<file path="src/rtl/io_stage.sv">
// ----------------------------------------------------------------------------
// io_stage : memory-return stage of the five-stage MIPS pipeline (EX -> WB).
//
// Latches the EX result bus, captures synchronous data-SRAM read data for
// loads (buffered so it survives WB back-pressure), owns the HI/LO
// architectural registers and produces the WB bus plus a two-deep forwarding
// bus back to ID.
//
// Optional feature macro: CPU_HILO_EN
//   defined   -> HI/LO registers, multiply/divide/MTHI/MTLO commit and
//                MFHI/MFLO result selection are built.
//   undefined -> no HI/LO state; MFHI/MFLO simply return alu_result.
//
// Ports:
//   clock               sole clock, rising edge
//   reset_n             asynchronous active-low reset
//   ex_to_io_bus        EX result payload, .valid qualifies
//   io_allow_in         stage can accept ex_to_io_bus this cycle
//   wb_allow_in         WB accepts io_to_wb_bus this cycle
//   data_ram_read_data  SRAM read data, valid in a load's first IO cycle
//   io_to_wb_bus        result towards WB
//   io_to_id_back_pass  forwarding info: current IO instr and instr in WB
// ----------------------------------------------------------------------------

package cpu_core_params;
  localparam int CPU_DATA_WIDTH = 32;
endpackage

package ex_stage_params;
  localparam int W = cpu_core_params::CPU_DATA_WIDTH;

  typedef struct packed {
    logic           valid;
    logic [W-1:0]   program_count;
    logic [W-1:0]   alu_result;
    logic [W-1:0]   source_register_data;
    logic           result_is_from_memory;
    logic           high_low_write;
    logic           result_high;
    logic           result_low;
    logic           multiply_valid;
    logic [2*W-1:0] multiply_product;
    logic           divide_valid;
    logic           divide_result_valid;
    logic [W-1:0]   divide_quotient;
    logic [W-1:0]   divide_remainder;
    logic [4:0]     destination_register;
    logic           register_write;
  } EXToIOData;
endpackage

package io_stage_params;
  localparam int W = cpu_core_params::CPU_DATA_WIDTH;

  typedef struct packed {
    logic         valid;
    logic [W-1:0] program_count;
    logic [W-1:0] final_result;
    logic [4:0]   register_file_address;
    logic         register_file_write_enabled;
  } IOToWBData;

  typedef struct packed {
    logic         valid;
    logic [4:0]   write_register;
    logic [W-1:0] write_data;
    logic         previous_valid;
    logic [4:0]   previous_write_register;
    logic [W-1:0] previous_write_data;
  } IOToIDBackPassData;
endpackage

module io_stage #(
  parameter int CPU_DATA_WIDTH = 32
) (
  input  logic                                clock,
  input  logic                                reset_n,
  input  ex_stage_params::EXToIOData          ex_to_io_bus,
  output logic                                io_allow_in,
  input  logic                                wb_allow_in,
  input  logic [31:0]                         data_ram_read_data,
  output io_stage_params::IOToWBData          io_to_wb_bus,
  output io_stage_params::IOToIDBackPassData  io_to_id_back_pass
);

  ex_stage_params::EXToIOData r_payload;
  logic                       r_io_valid;
  logic                       r_first_cycle;
  logic [CPU_DATA_WIDTH-1:0]  r_load_buffer;
  logic                       r_prev_valid;
  logic [4:0]                 r_prev_write_register;
  logic [CPU_DATA_WIDTH-1:0]  r_prev_write_data;

  logic                       w_allow_in;
  logic                       w_fire;
  logic                       w_enter;
  logic                       w_bp_valid;
  logic [CPU_DATA_WIDTH-1:0]  w_load_data;
  logic [CPU_DATA_WIDTH-1:0]  w_final_result;

  // io_ready_go is constantly 1, so the handshake reduces to these terms.
  assign w_allow_in = !r_io_valid || wb_allow_in;
  assign w_fire     = r_io_valid && wb_allow_in;
  assign w_enter    = ex_to_io_bus.valid && w_allow_in;
  assign w_bp_valid = r_io_valid && r_payload.register_write;

  // first_cycle marks the single cycle in which SRAM read data is live.
  always_ff @(posedge clock or negedge reset_n) begin
    if (!reset_n) begin
      r_io_valid    <= 1'b0;
      r_first_cycle <= 1'b0;
      r_payload     <= '0;
    end else begin
      if (w_allow_in) r_io_valid <= ex_to_io_bus.valid;
      if (w_enter)    r_payload  <= ex_to_io_bus;
      r_first_cycle <= w_enter;
    end
  end

  // A load that cannot leave in its first cycle keeps its SRAM data here.
  always_ff @(posedge clock or negedge reset_n) begin
    if (!reset_n) begin
      r_load_buffer <= '0;
    end else if (r_first_cycle && r_payload.result_is_from_memory && !w_fire) begin
      r_load_buffer <= data_ram_read_data;
    end
  end

  assign w_load_data = r_first_cycle ? data_ram_read_data : r_load_buffer;

`ifdef CPU_HILO_EN
  logic [CPU_DATA_WIDTH-1:0] r_hi;
  logic [CPU_DATA_WIDTH-1:0] r_lo;

  // Commit on the writer's fire edge so a directly following MFHI/MFLO
  // already sees the new value.
  always_ff @(posedge clock or negedge reset_n) begin
    if (!reset_n) begin
      r_hi <= '0;
      r_lo <= '0;
    end else if (w_fire && r_payload.high_low_write) begin
      if (r_payload.multiply_valid) begin
        r_hi <= r_payload.multiply_product[2*CPU_DATA_WIDTH-1:CPU_DATA_WIDTH];
        r_lo <= r_payload.multiply_product[CPU_DATA_WIDTH-1:0];
      end else if (r_payload.divide_valid && r_payload.divide_result_valid) begin
        r_lo <= r_payload.divide_quotient;
        r_hi <= r_payload.divide_remainder;
      end else if (r_payload.result_high) begin
        r_hi <= r_payload.source_register_data;
      end else if (r_payload.result_low) begin
        r_lo <= r_payload.source_register_data;
      end
    end
  end

  logic w_unused_fields;
  assign w_unused_fields = r_payload.valid;
`else
  logic w_unused_fields;
  assign w_unused_fields = ^{r_payload.valid, r_payload.source_register_data,
                             r_payload.high_low_write, r_payload.result_high,
                             r_payload.result_low, r_payload.multiply_valid,
                             r_payload.multiply_product, r_payload.divide_valid,
                             r_payload.divide_result_valid, r_payload.divide_quotient,
                             r_payload.divide_remainder};
`endif

  // Result select: memory first, then MFHI/MFLO (only when HI/LO exists).
  always_comb begin
    w_final_result = r_payload.alu_result;
    if (r_payload.result_is_from_memory) begin
      w_final_result = w_load_data;
    end
`ifdef CPU_HILO_EN
    else if (!r_payload.high_low_write && r_payload.result_high) begin
      w_final_result = r_hi;
    end else if (!r_payload.high_low_write && r_payload.result_low) begin
      w_final_result = r_lo;
    end
`endif
  end

  // Previous-stage forwarding entry mirrors whatever now sits in WB.
  always_ff @(posedge clock or negedge reset_n) begin
    if (!reset_n) begin
      r_prev_valid          <= 1'b0;
      r_prev_write_register <= '0;
      r_prev_write_data     <= '0;
    end else if (wb_allow_in) begin
      if (w_fire) begin
        r_prev_valid          <= w_bp_valid;
        r_prev_write_register <= r_payload.destination_register;
        r_prev_write_data     <= w_final_result;
      end else begin
        r_prev_valid <= 1'b0;
      end
    end
  end

  assign io_allow_in = w_allow_in;

  always_comb begin
    io_to_wb_bus                             = '0;
    io_to_wb_bus.valid                       = r_io_valid;
    io_to_wb_bus.program_count               = r_payload.program_count;
    io_to_wb_bus.final_result                = w_final_result;
    io_to_wb_bus.register_file_address       = r_payload.destination_register;
    io_to_wb_bus.register_file_write_enabled = r_payload.register_write;
  end

  always_comb begin
    io_to_id_back_pass                         = '0;
    io_to_id_back_pass.valid                   = w_bp_valid;
    io_to_id_back_pass.write_register          = r_payload.destination_register;
    io_to_id_back_pass.write_data              = w_final_result;
    io_to_id_back_pass.previous_valid          = r_prev_valid;
    io_to_id_back_pass.previous_write_register = r_prev_write_register;
    io_to_id_back_pass.previous_write_data     = r_prev_write_data;
  end

endmodule

</file>
<file path="config.mk">
export PLATFORM = ihp-sg13g2
export DESIGN_NAME = io_stage
export DESIGN_NICKNAME = d
export VERILOG_FILES = /design/src/rtl/io_stage.sv
export SDC_FILE = /design/constraint.sdc
export NUM_CORES = 1
export LEC_CHECK = 0
export BUFFER_PORTS_ARGS = -buffer_cell sg13g2_buf_2
export CAP_MARGIN = 15
export CORE_MARGIN = 25
export CORE_UTILIZATION = 42
export CTS_CLUSTER_SIZE = 8
export DETAILED_ROUTE_END_ITERATION = 16
export GPL_ROUTABILITY_DRIVEN = 0
export PLACE_DENSITY = 0.79
export SETUP_SLACK_MARGIN = 0.1
export SKIP_LAST_GASP = 1
export SYNTH_ARGS = -nofsm -noshare
export SYNTH_HDL_FRONTEND = slang
export SYNTH_SLANG_ARGS = --single-unit
</file>
<file path="constraint.sdc">
create_clock -name clock -period 0.95 [get_ports clock]
set_input_delay 0.0475 -clock clock [delete_from_list [all_inputs] [get_ports clock]]
set_output_delay 0.0475 -clock clock [all_outputs]
set_load 0.05 [all_outputs]
</file>
Word level (Yosys, flattened, before mapping)
Cells that the tools add are included.
{ "totals": {"regBits": 143, "in_bits": 273} }
{ "op_classes": {"muxes": 3, "reduce_logical": 9} }
{ "ops": {"columns": ["cell", "count"], "rows": [
  ["$mux W32", 2],
  ["$logic_and A1 B1 Y1", 5],
  ["$logic_not A1 Y1", 2],
  ["$reduce_and A2 Y1", 1],
  ["$logic_or A1 B1 Y1", 1],
  ["$mux W1", 1]
]} }

Depth between registers and ports, before layout
Gate-level depths: netlist of the first run.
{ "depth": {"depth_word": 3, "depth_mapped": 5} }

Worst setup path before layout of the first run
No wires, ideal clock.
{ "synth_timing": {"path_type": "register -> register", "from": "register r_first_cycle", "to": "register r_prev_write_data[0]", "setup_ns": 0.123, "arrival_ns": 0.872, "t_required_ns": 0.827, "path_slack_ns": -0.045, "path_stages_with_launch": 6, "n_path_buf": 2, "path_cell_list": "dfrbpq_1 buf_16 buf_16 mux2_1 mux2_2 mux2_1"} }
{ "synth_rtl": {"columns": ["element", "line", "source"], "rows": [
  ["from (decl)", "88", "logic r_first_cycle;"],
  ["from (signal assigned)", "116", "r_first_cycle <= w_enter;"],
  ["to (signal assigned)", "193", "r_prev_write_data <= w_final_result;"],
  ["to (decl)", "92", "logic [CPU_DATA_WIDTH-1:0] r_prev_write_data;"]
]} }

==> results of run 1 <==
kinds of logic after synthesis:
logic type,after synthesis
buffers and inverters,103
flip-flops,143
multiplexers,205
AND/OR/NAND/NOR,6
placed cells by master (no fill, tap or decap), drive strengths merged:
cell type / Yosys / routed
buf: 102 / 408
mux2: 205 / 205
dfrbpq: 143 / 143
dlygate4sd3: 0 / 106
inv: 1 / 16
nand2: 2 / 2
nand2b: 2 / 2
and2: 1 / 1
and3: 1 / 1
state kept, by name, indices dropped and copies added, names as in the netlist:
register / count
io_to_wb_bus: 33
r_prev_write_register: 5
r_first_cycle: 1
r_load_buffer: 32
r_prev_write_data: 32
r_payload: 33
r_io_valid: 1
io_to_id_back_pass: 5
r_prev_valid: 1
worst max-delay path by stage:
| stage | start | to | cells after the start |
|---|---|---|---|
| after CTS | r_first_cycle | io_to_id_back_pass[58] | 5 |
| final | r_first_cycle | io_to_wb_bus[9] | 5 |
| after global placement | r_first_cycle | r_prev_write_data[2] | 5 |
| after detailed placement | r_first_cycle | r_prev_write_data[9] | 5 |
| after global routing | r_first_cycle | io_to_wb_bus[9] | 5 |
| after floorplan | r_first_cycle | r_prev_write_data[0] | 5 |
cell type report:
class	instances	area [um^2]
flip-flops and latches	143	7022
multi-input cells	211	3850
repair buffers	465	6915
inverters	1	5.443
clock inverters	15	81.65
fillers	1088	8803
clock buffers	49	1504
critical path, delay by kind of cell, from the launching register on:
| kind | cells | cell delay, ns |
|---|---|---|
| muxes | 2 | 0.36 |
| buffers and inverters | 3 | 0.29 |
| DFF | 1 | 0.24 |
routing by layer:
layer,vias up,share of wire,GRT usage,wire (um)
Metal5,-,0,0,0
Metal4,0,0.011,0.001365,384
Metal3,49,0.45,0.1473,15410
Metal2,2438,0.54,0.2237,18460
Metal1,2485,-,-,-
stage by stage:
stage	utilization	setup TNS (ns)	hold slack (ns)	instance area, um^2	instances
3_3_place_gp	0.5024	-0.8514	0.2285	14160	676
4_1_cts	0.6707	-23.42	0.02535	18900	869
5_1_grt	0.6876	-31.66	0.04283	19380	884
6_report	0.6876	-24.78	0.05748	19380	884
3_5_place_dp	0.5026	-0.9433	0.2405	14170	677
2_1_floorplan	-	-0.9819	0.1443	12200	457
what timing repair did:
| action | in CTS | in global routing |
|---|---|---|
| pin swaps | 2 | 1 |
| endpoints found under the setup margin | 192 | 210 |
| gates resized for setup | 145 | 45 |
| hold endpoints to repair | 105 | 0 |
| hold buffers | 106 | 0 |
| setup buffers | 22 | 15 |
report_power, final:
group	total (W)	switching (W)	internal, W
sequential	0.0105	0.000574	0.00989
combinational	0.00798	0.00423	0.00376
clock	0.00730	0.00226	0.00504
total	0.0257	0.00706	0.0187
Yosys cell counts, drive strengths merged:
| library cell | count | area share |
|---|---|---|
| and3 | 1 | 0.0010 |
| inv | 1 | 0.00045 |
| mux2 | 205 | 0.31 |
| dfrbpq | 143 | 0.58 |
| nand2b | 2 | 0.0019 |
| and2 | 1 | 0.00075 |
| buf | 102 | 0.11 |
| nand2 | 2 | 0.0018 |
==> flow_metrics.py, run 1 <==
metrics = {
    "status": {
        "status": "finished with violations",
        "violations": "max-fanout violations, negative setup slack",
    },
    "synth": {
        "synthCells": 457,
        "synth_mux_area_frac": 0.3108,
        "ys_types": 14,
        "syn_area_um2": 12150,
        "yosysSeqAreaShare": 0.5764,
        "syn_nets": 730,
        "synth_comb_area_leader": "multiplexers",
        "ys_ff_latch": 143,
        "ys_warn_count": 1,
        "synth.avg_cell_area_um2": 26.59,
        "synth-xor-area-share": 0,
        "synth-simple-area-share": 0.005524,
        "synth_compound_area_frac": 0,
    },
    "timing": {
        "drv_fanout": 1,
        "setup_viol": 127,
        "max_slew.worst_pin.slew_ns": 0.2347,
        "slew_headroom": 0.9064,
        "period_share": 1.367,
        "drv_slew": 0,
        "period_minus_slack_ns": 1.299,
        "hold_viol": 0,
        "layout_setup_ws_ns": -0.3490,
        "skew_ns": 0.005678,
        "fmax_ghz": 0.7698,
        "rsz0062_at_grt": "true",
    },
    "worst_setup_path": {
        "end_kind": "output port",
        "critPathMaxStageDelay_ns": 0.24,
        "worst_path_most_repeated_cell": "buf_16",
        "worstPathCellList": "buf_16, buf_16, mux2_1, mux2_2, buf_8",
        "path_max_fanout": 8,
        "reg2reg_slack_ns": -0.20,
        "worst_r2r_endpoint": "r_prev_write_data[29]",
        "cpMaxStageDelayCell": "dfrbpq_2",
        "crit-reg2reg-launch": "r_first_cycle",
        "arrival_ns": 1.25,
        "worstSetupStartpointType": "register",
        "ff2ff_path_depth": 7,
        "critical_path_class": "register to output port",
        "cp.required_ns": 0.90,
    },
    "global_route": {
        "overflow": 0,
        "antenna_found_initial": 0,
        "grt_usage": 0.09106,
        "grt_max_degree": 17,
        "grt_pass1_vias": 5704,
        "grt_pass1_wl_mm": 48.28,
    },
    "drt": {
        "wl_per_cell_um": 38.75,
        "drc": 0,
        "dr.pass1.iters": 4,
        "ant_nets": 0,
        "drt_iter0_drc": 224,
        "wl_mm": 34.25,
        "routed_via_density": 5.624,
        "vias": 4972,
    },
    "clock_network": {
        "cts_buffers": 49,
        "clkSinkCount": 143,
        "clockRootBuffer": "buf_8",
        "htreeDepth": 5,
        "clk_latency_ns": 0.37,
        "clkSlewWorstSetupHoldPaths_ns": 0.03,
        "cts_buffer_depth": 3,
        "cts_tree": "built",
    },
    "placed_design": {
        "port_buffers": 254,
        "dp_slack_ns": -0.05493,
        "place_hpwl_mm": 23.12,
    },
    "power_and_ir_drop": {
        "ir_worst_vdd_uv": 15720,
        "p_leak_nw": 817.6,
        "p_total_w": 0.02574,
        "powerDensity_nw_per_um2": 1328,
    },
    "cells_and_area": {
        "area_growth_pct": 59.45,
        "nNetsFinal": 1144,
        "drive_gt1_frac": 0.4649,
        "diodes": 0,
    },
    "flow_run": {
        "maxCapViolations": 0,
    },
    "die": {
        "die_width_um": 220.1,
        "io_pins": 421,
        "fp-row-count": 44,
        "die_y_um": 220.1,
        "tap_cells": 0,
        "initial_core_util": 0.4312,
        "dieArea_um2": 48450,
        "design.core.area_um2": 28180,
    },
    "hold_path": {
        "hp-class": "input port to asynchronous set/reset pin",
    },
}
No activity file was read; power rests on OpenSTA's default activity.
==> run 2, diff against run 1 <==
--- a/config.mk
+++ b/config.mk
@@ -12,9 +12,10 @@
 export CTS_CLUSTER_SIZE = 8
 export DETAILED_ROUTE_END_ITERATION = 16
 export GPL_ROUTABILITY_DRIVEN = 0
-export PLACE_DENSITY = 0.79
+export PLACE_DENSITY = 0.78
 export SETUP_SLACK_MARGIN = 0.1
 export SKIP_LAST_GASP = 1
+export SLEW_MARGIN = 20
 export SYNTH_ARGS = -nofsm -noshare
 export SYNTH_HDL_FRONTEND = slang
 export SYNTH_SLANG_ARGS = --single-unit
==> run 2 against run 1 <==
  * The flow still finishes with violations (max-fanout violations, negative setup slack)
  * Register-to-register slack about the same
  * Global-route usage fell by 0.30 points
  * Sequential share of layout area up 0.40 points
  * First-iteration DRC count shrank 9.8%
  * Total power is 1.3% lower
  * Setup slack gained 0.0056 ns
  * Via count shrank 0.95%
  * Clock power down 1%
  * Clock skew rose by 0.0018 ns
  * Die area unchanged
  * Critical path type unchanged
  * Critical endpoint is now io_to_id_back_pass[47]
==> flow_metrics.py, run 2 (same netlist as run 1, synthesis figures left out) <==
metrics = {
    "status": {
        "status": "finished with violations",
        "violations": "max-fanout violations, negative setup slack",
    },
    "global_route": {
        "grt_pass1_vias": 5542,
        "grt_pass1_wl_mm": 46.13,
        "grt_max_degree": 17,
        "antenna_found_initial": 0,
        "grt_usage": 0.08804,
        "overflow": 0,
    },
    "power_and_ir_drop": {
        "ir_worst_vdd_uv": 10080,
        "p_total_w": 0.02540,
        "p_clk_frac": 0.285,
        "p_leak_nw": 823.3,
        "powerDensity_nw_per_um2": 1326,
        "p_sw_frac": 0.2710,
        "power.switching_w": 0.006885,
        "p_int_w": 0.01852,
        "p_comb_frac": 0.304,
        "seq_power_share": 0.412,
    },
    "placed_design": {
        "place_inst": 677,
        "dp_slack_ns": -0.04382,
        "place_hpwl_mm": 22.58,
        "port_buffers": 254,
    },
    "timing": {
        "period_share": 1.361,
        "hold_viol": 0,
        "tns_ns": -21.52,
        "skew_ns": 0.007432,
        "max_slew.worst_pin.slew_ns": 0.2246,
        "period_minus_slack_ns": 1.293,
        "drv_slew": 0,
        "setup_viol": 93,
        "fmax_ghz": 0.7732,
        "drv_fanout": 1,
        "slew_headroom": 0.9104,
        "rsz0062_at_grt": "true",
        "layout_setup_ws_ns": -0.3434,
        "fin_hold_ws_ns": 0.03869,
    },
    "drt": {
        "drc": 0,
        "wl_per_cell_um": 38.01,
        "drt_iter0_drc": 202,
        "vias": 4925,
        "ant_nets": 0,
        "dr.pass1.iters": 4,
        "wl_mm": 33.11,
        "routed_via_density": 5.654,
    },
    "die": {
        "tap_cells": 0,
        "initial_core_util": 0.4312,
        "design.core.area_um2": 28180,
        "die_y_um": 220.1,
        "io_pins": 421,
        "die_width_um": 220.1,
        "dieArea_um2": 48450,
        "fp-row-count": 44,
    },
    "cells_and_area": {
        "final_cells": 871,
        "drive_gt1_frac": 0.4638,
        "diodes": 0,
        "area_growth_pct": 57.69,
        "nNetsFinal": 1131,
        "multi_input_area_um2": 3850,
        "final_common_cell": "buf_2",
        "fillers": 1106,
        "final_cell_mix": "buf_2, mux2_1, dfrbpq_1, buf_8, dlygate4sd3_1",
        "regArea_um2": 7022,
    },
    "worst_setup_path": {
        "arrival_ns": 1.25,
        "end_kind": "output port",
        "reg2reg_slack_ns": -0.21,
        "critPathLaunch": "r_first_cycle",
        "cp.required_ns": 0.90,
        "worst_r2r_endpoint": "r_prev_write_data[5]",
        "ff2ff_path_depth": 7,
        "path_max_fanout": 8,
        "critical_path_class": "register to output port",
        "crit-reg2reg-launch": "r_first_cycle",
        "worstSetupStartpointType": "register",
        "cp-endpoint": "io_to_id_back_pass[47]",
    },
    "clock_network": {
        "clk_latency_ns": 0.37,
        "clkSlewWorstSetupHoldPaths_ns": 0.03,
        "cts_buffers": 49,
        "htreeDepth": 5,
        "clockRootBuffer": "buf_8",
        "cts_tree": "built",
        "clkSinkCount": 143,
        "cts_buffer_depth": 3,
    },
    "flow_run": {
        "maxCapViolations": 0,
    },
    "hold_path": {
        "hp-class": "input port to register",
    },
}
## run 2: changes by cell type in the layout (fill, tap and decap cells not counted)
cell,change
buf_8,-16
buf_4,+11
buf_1,-6
buf_2,-3
buf_16,+2
and3_1,+1
and3_2,-1
dlygate4sd3_1,-1
## run 2: worst max-delay path, cell delays in order, from the launching register on
cell,delay [ns]
dfrbpq_2,0.23
buf_16,0.10
buf_16,0.08
mux2_1,0.15
mux2_2,0.19
buf_8,0.12
## run 2: layout make-up
type	count	share of cell area
flip-flops and latches	143	0.3664
inverters	1	0.0002840
clock inverters	15	0.004261
multi-input cells	211	0.2009
clock buffers	49	0.07849
repair buffers	452	0.3496
## run 2: per-stage QoR
step             util  area, um^2
6_report       0.6800       19160
5_1_grt        0.6800       19160
4_1_cts        0.6628       18680
3_5_place_dp   0.5037       14200
3_3_place_gp   0.5037       14200
2_1_floorplan       -       12200
## run 2: power by group through the flow
stage,Combinational (W),Sequential [W],Clock [W]
floorplan,0.00374,0.0111,0
global placement,0.00608,0.0104,0
detailed placement,0.00614,0.0104,0
CTS,0.00740,0.0104,0.00728
global route,0.00803,0.0106,0.00762
finish,0.00772,0.0105,0.00723
## run 2: layer usage
layer / track usage / part of all wire / routed length, um / vias to the layer above
Metal1: - / - / - / 2463
Metal2: 0.2151 / 0.53 / 17460 / 2386
Metal3: 0.1443 / 0.45 / 15060 / 76
Metal4: 0 / 0.018 / 585 / 0
Metal5: 0 / 0 / 0 / -
## run 2: worst min-delay path by stage
stage / startpoint / end / slack [ns] / cells after the start
floorplan: reset_n / io_to_id_back_pass[70] / 0.14 / 0
global placement: ex_to_io_bus[237] / r_io_valid / 0.23 / 2
detailed placement: ex_to_io_bus[237] / r_io_valid / 0.23 / 2
CTS: wb_allow_in / r_io_valid / 0.009 / 4
global route: wb_allow_in / r_io_valid / 0.04 / 4
finish: wb_allow_in / r_io_valid / 0.04 / 4
## run 2: repair_timing
item	in CTS	in global routing
gates resized for setup	146	38
hold endpoints to repair	105	0
gates cloned	0	0
setup buffers	14	11
hold buffers	105	0
endpoints found under the setup margin	159	205
pin swaps	2	1
==> run 3, diff against run 2 <==
==> constraint.sdc (replaced) <==
create_clock -name clock -period 1 [get_ports clock]
set_input_delay 0.05 -clock clock [delete_from_list [all_inputs] [get_ports clock]]
set_output_delay 0.05 -clock clock [all_outputs]
set_load 0.05 [all_outputs]
==> run 3 against run 2 <==
  * The flow still finishes with violations (max-fanout violations, negative setup slack)
  * Wire length increased by 2.6%
  * Global-route usage grew 0.21 points
  * Combinational power shrank 2.8%
  * Final cell count grew 1.6%
  * Largest power group unchanged
==> flow_metrics.py, run 3 (same netlist as run 1, synthesis figures left out) <==
metrics = {
    "worst_setup_path": {
        "arrival_ns": 1.25,
        "worstPathCellList": "buf_8, buf_8, mux2_1, mux2_2, buf_8",
        "crit_buf_inv": 3,
        "cp.required_ns": 0.95,
        "worst_path_most_repeated_cell": "buf_8",
        "crit_family": "multiplexers",
        "path_max_fanout": 8,
        "critPathMaxStageDelay_ns": 0.24,
        "end_kind": "output port",
        "cpMaxStageDelayCell": "dfrbpq_2",
        "critical_path_class": "register to output port",
        "worstSetupStartpointType": "register",
    },
    "timing": {
        "slew_headroom": 0.8967,
        "hold_viol": 0,
        "setup_viol": 86,
        "rsz0062_at_grt": "true",
        "period_share": 1.302,
        "fmax_ghz": 0.7682,
        "period_minus_slack_ns": 1.302,
        "drv_slew": 0,
        "skew_ns": 0.006223,
        "max_slew.worst_pin.slew_ns": 0.2590,
        "layout_setup_ws_ns": -0.3017,
        "drv_fanout": 1,
    },
    "die": {
        "initial_core_util": 0.4312,
        "die_width_um": 220.1,
        "io_pins": 421,
        "fp-row-count": 44,
        "dieArea_um2": 48450,
        "die_y_um": 220.1,
        "design.core.area_um2": 28180,
        "tap_cells": 0,
    },
    "clock_network": {
        "clockRootBuffer": "buf_8",
        "clk_latency_ns": 0.37,
        "cts_tree": "built",
        "cts_buffers": 49,
        "cts_buffer_depth": 3,
        "htreeDepth": 5,
        "clkSlewWorstSetupHoldPaths_ns": 0.03,
        "clkSinkCount": 143,
    },
    "placed_design": {
        "dp_slack_ns": 0.003557,
        "placed_area_um2": 14070,
        "port_buffers": 254,
        "place_hpwl_mm": 23.03,
    },
    "drt": {
        "wl_mm": 33.97,
        "wl_per_cell_um": 38.38,
        "dr.pass1.iters": 4,
        "wl_metal3_mm": 15.58,
        "drt_iter0_drc": 185,
        "metal2_length_mm": 18.09,
        "wl_metal4_um": 290,
        "drc": 0,
        "ant_nets": 0,
        "routed_via_density": 5.624,
        "vias": 4977,
    },
    "power_and_ir_drop": {
        "p_comb_frac": 0.309,
        "p_int_w": 0.01767,
        "powerDensity_nw_per_um2": 1266,
        "ir_worst_vdd_uv": 39400,
        "p_sw_frac": 0.2724,
        "seq_power_share": 0.408,
        "p_leak_nw": 817.3,
        "power.switching_w": 0.006613,
        "p_clk_frac": 0.283,
    },
    "global_route": {
        "grt_max_degree": 17,
        "antenna_found_initial": 0,
        "grt_pass1_vias": 5543,
        "grt_usage": 0.09014,
        "grt_pass1_wl_mm": 47.58,
        "overflow": 0,
    },
    "cells_and_area": {
        "area_growth_pct": 57.87,
        "drive_gt1_frac": 0.4610,
        "diodes": 0,
        "final_area_um2": 19190,
        "final_common_cell": "buf_2",
        "final_cell_mix": "buf_2, mux2_1, dfrbpq_1, buf_8, dlygate4sd3_1",
        "nNetsFinal": 1145,
    },
    "flow_run": {
        "maxCapViolations": 0,
    },
    "status": {
        "violations": "max-fanout violations, negative setup slack",
        "status": "finished with violations",
    },
    "hold_path": {
        "hp-class": "input port to asynchronous set/reset pin",
    },
}
[run 3: cell count changes in the layout (fill, tap and decap cells not counted), moves of 8 or more]
cell    delta
buf_2      +8
buf_4      -8
buf_8     +17
buf_16     -8
[run 3: cell type report]
| type | count | area [um^2] |
|---|---|---|
| Sequential cell | 143 | 7013 |
| Inverter | 1 | 5.443 |
| Clock inverter | 15 | 81.65 |
| Fill cell | 1133 | 8996 |
| Clock buffer | 49 | 1504 |
| Timing Repair Buffer | 466 | 6731 |
| Multi-Input combinational cell | 211 | 3850 |
[run 3: path summary, 6_finish.rpt]
path | start | to | slack [ns] | cells after the start
max | r_first_cycle | io_to_id_back_pass[65] | -0.30 | 5
min | reset_n | r_load_buffer[15] | 0.07 | 2
max reg2reg | r_first_cycle | r_prev_write_data[25] | -0.16 | 7
min reg2reg | r_prev_write_data[11] | r_prev_write_data[11] | 0.31 | 1
max in group asynchronous | reset_n | r_payload[178] | 0.49 | 4
min in group clock | wb_allow_in | r_io_valid | 0.10 | 5
[run 3: worst reg2reg max path, delay by kind of cell (launching register included)]
family | cells | stage delay [ns]
buffers and inverters | 4 | 0.36
DFF | 1 | 0.24
muxes | 3 | 0.45
[run 3: power by group through the flow]
stage,logic [W],registers [W],clock network (W)
2_1_floorplan,0.00354,0.0106,0
3_3_place_gp,0.00576,0.00984,0
3_5_place_dp,0.00582,0.00991,0
4_1_cts,0.00709,0.00987,0.00692
5_1_grt,0.00778,0.0100,0.00721
6_report,0.00750,0.00991,0.00688
[run 3: stage by stage]
| step | hold slack, ns | total power, W | cells | TNS [ns] | utilization |
|---|---|---|---|---|---|
| after floorplan | 0.1468 | 0.01411 | 457 | 0 | - |
| after global placement | 0.2295 | 0.01560 | 677 | 0 | 0.4992 |
| after detailed placement | 0.2350 | 0.01573 | 678 | 0 | 0.4994 |
| after CTS | 0.0001807 | 0.02388 | 868 | -18.02 | 0.6565 |
| after global routing | 0.06430 | 0.02500 | 885 | -24.68 | 0.6808 |
| final | 0.06864 | 0.02428 | 885 | -18.63 | 0.6808 |
[run 3: timing repair]
| action | 4_1_cts | 5_1_grt |
|---|---|---|
| pin swaps | 1 | 1 |
| resized for setup | 137 | 61 |
| hold buffers | 105 | 0 |
| endpoints found under the hold margin | 105 | 0 |
| setup endpoints to repair | 167 | 194 |
| setup buffers | 21 | 17 |
[run 3: layer usage]
metal,share of wire,track usage
Metal5,0.00012,0
Metal4,0.0085,0.0005462
Metal3,0.46,0.1486
Metal2,0.53,0.2186
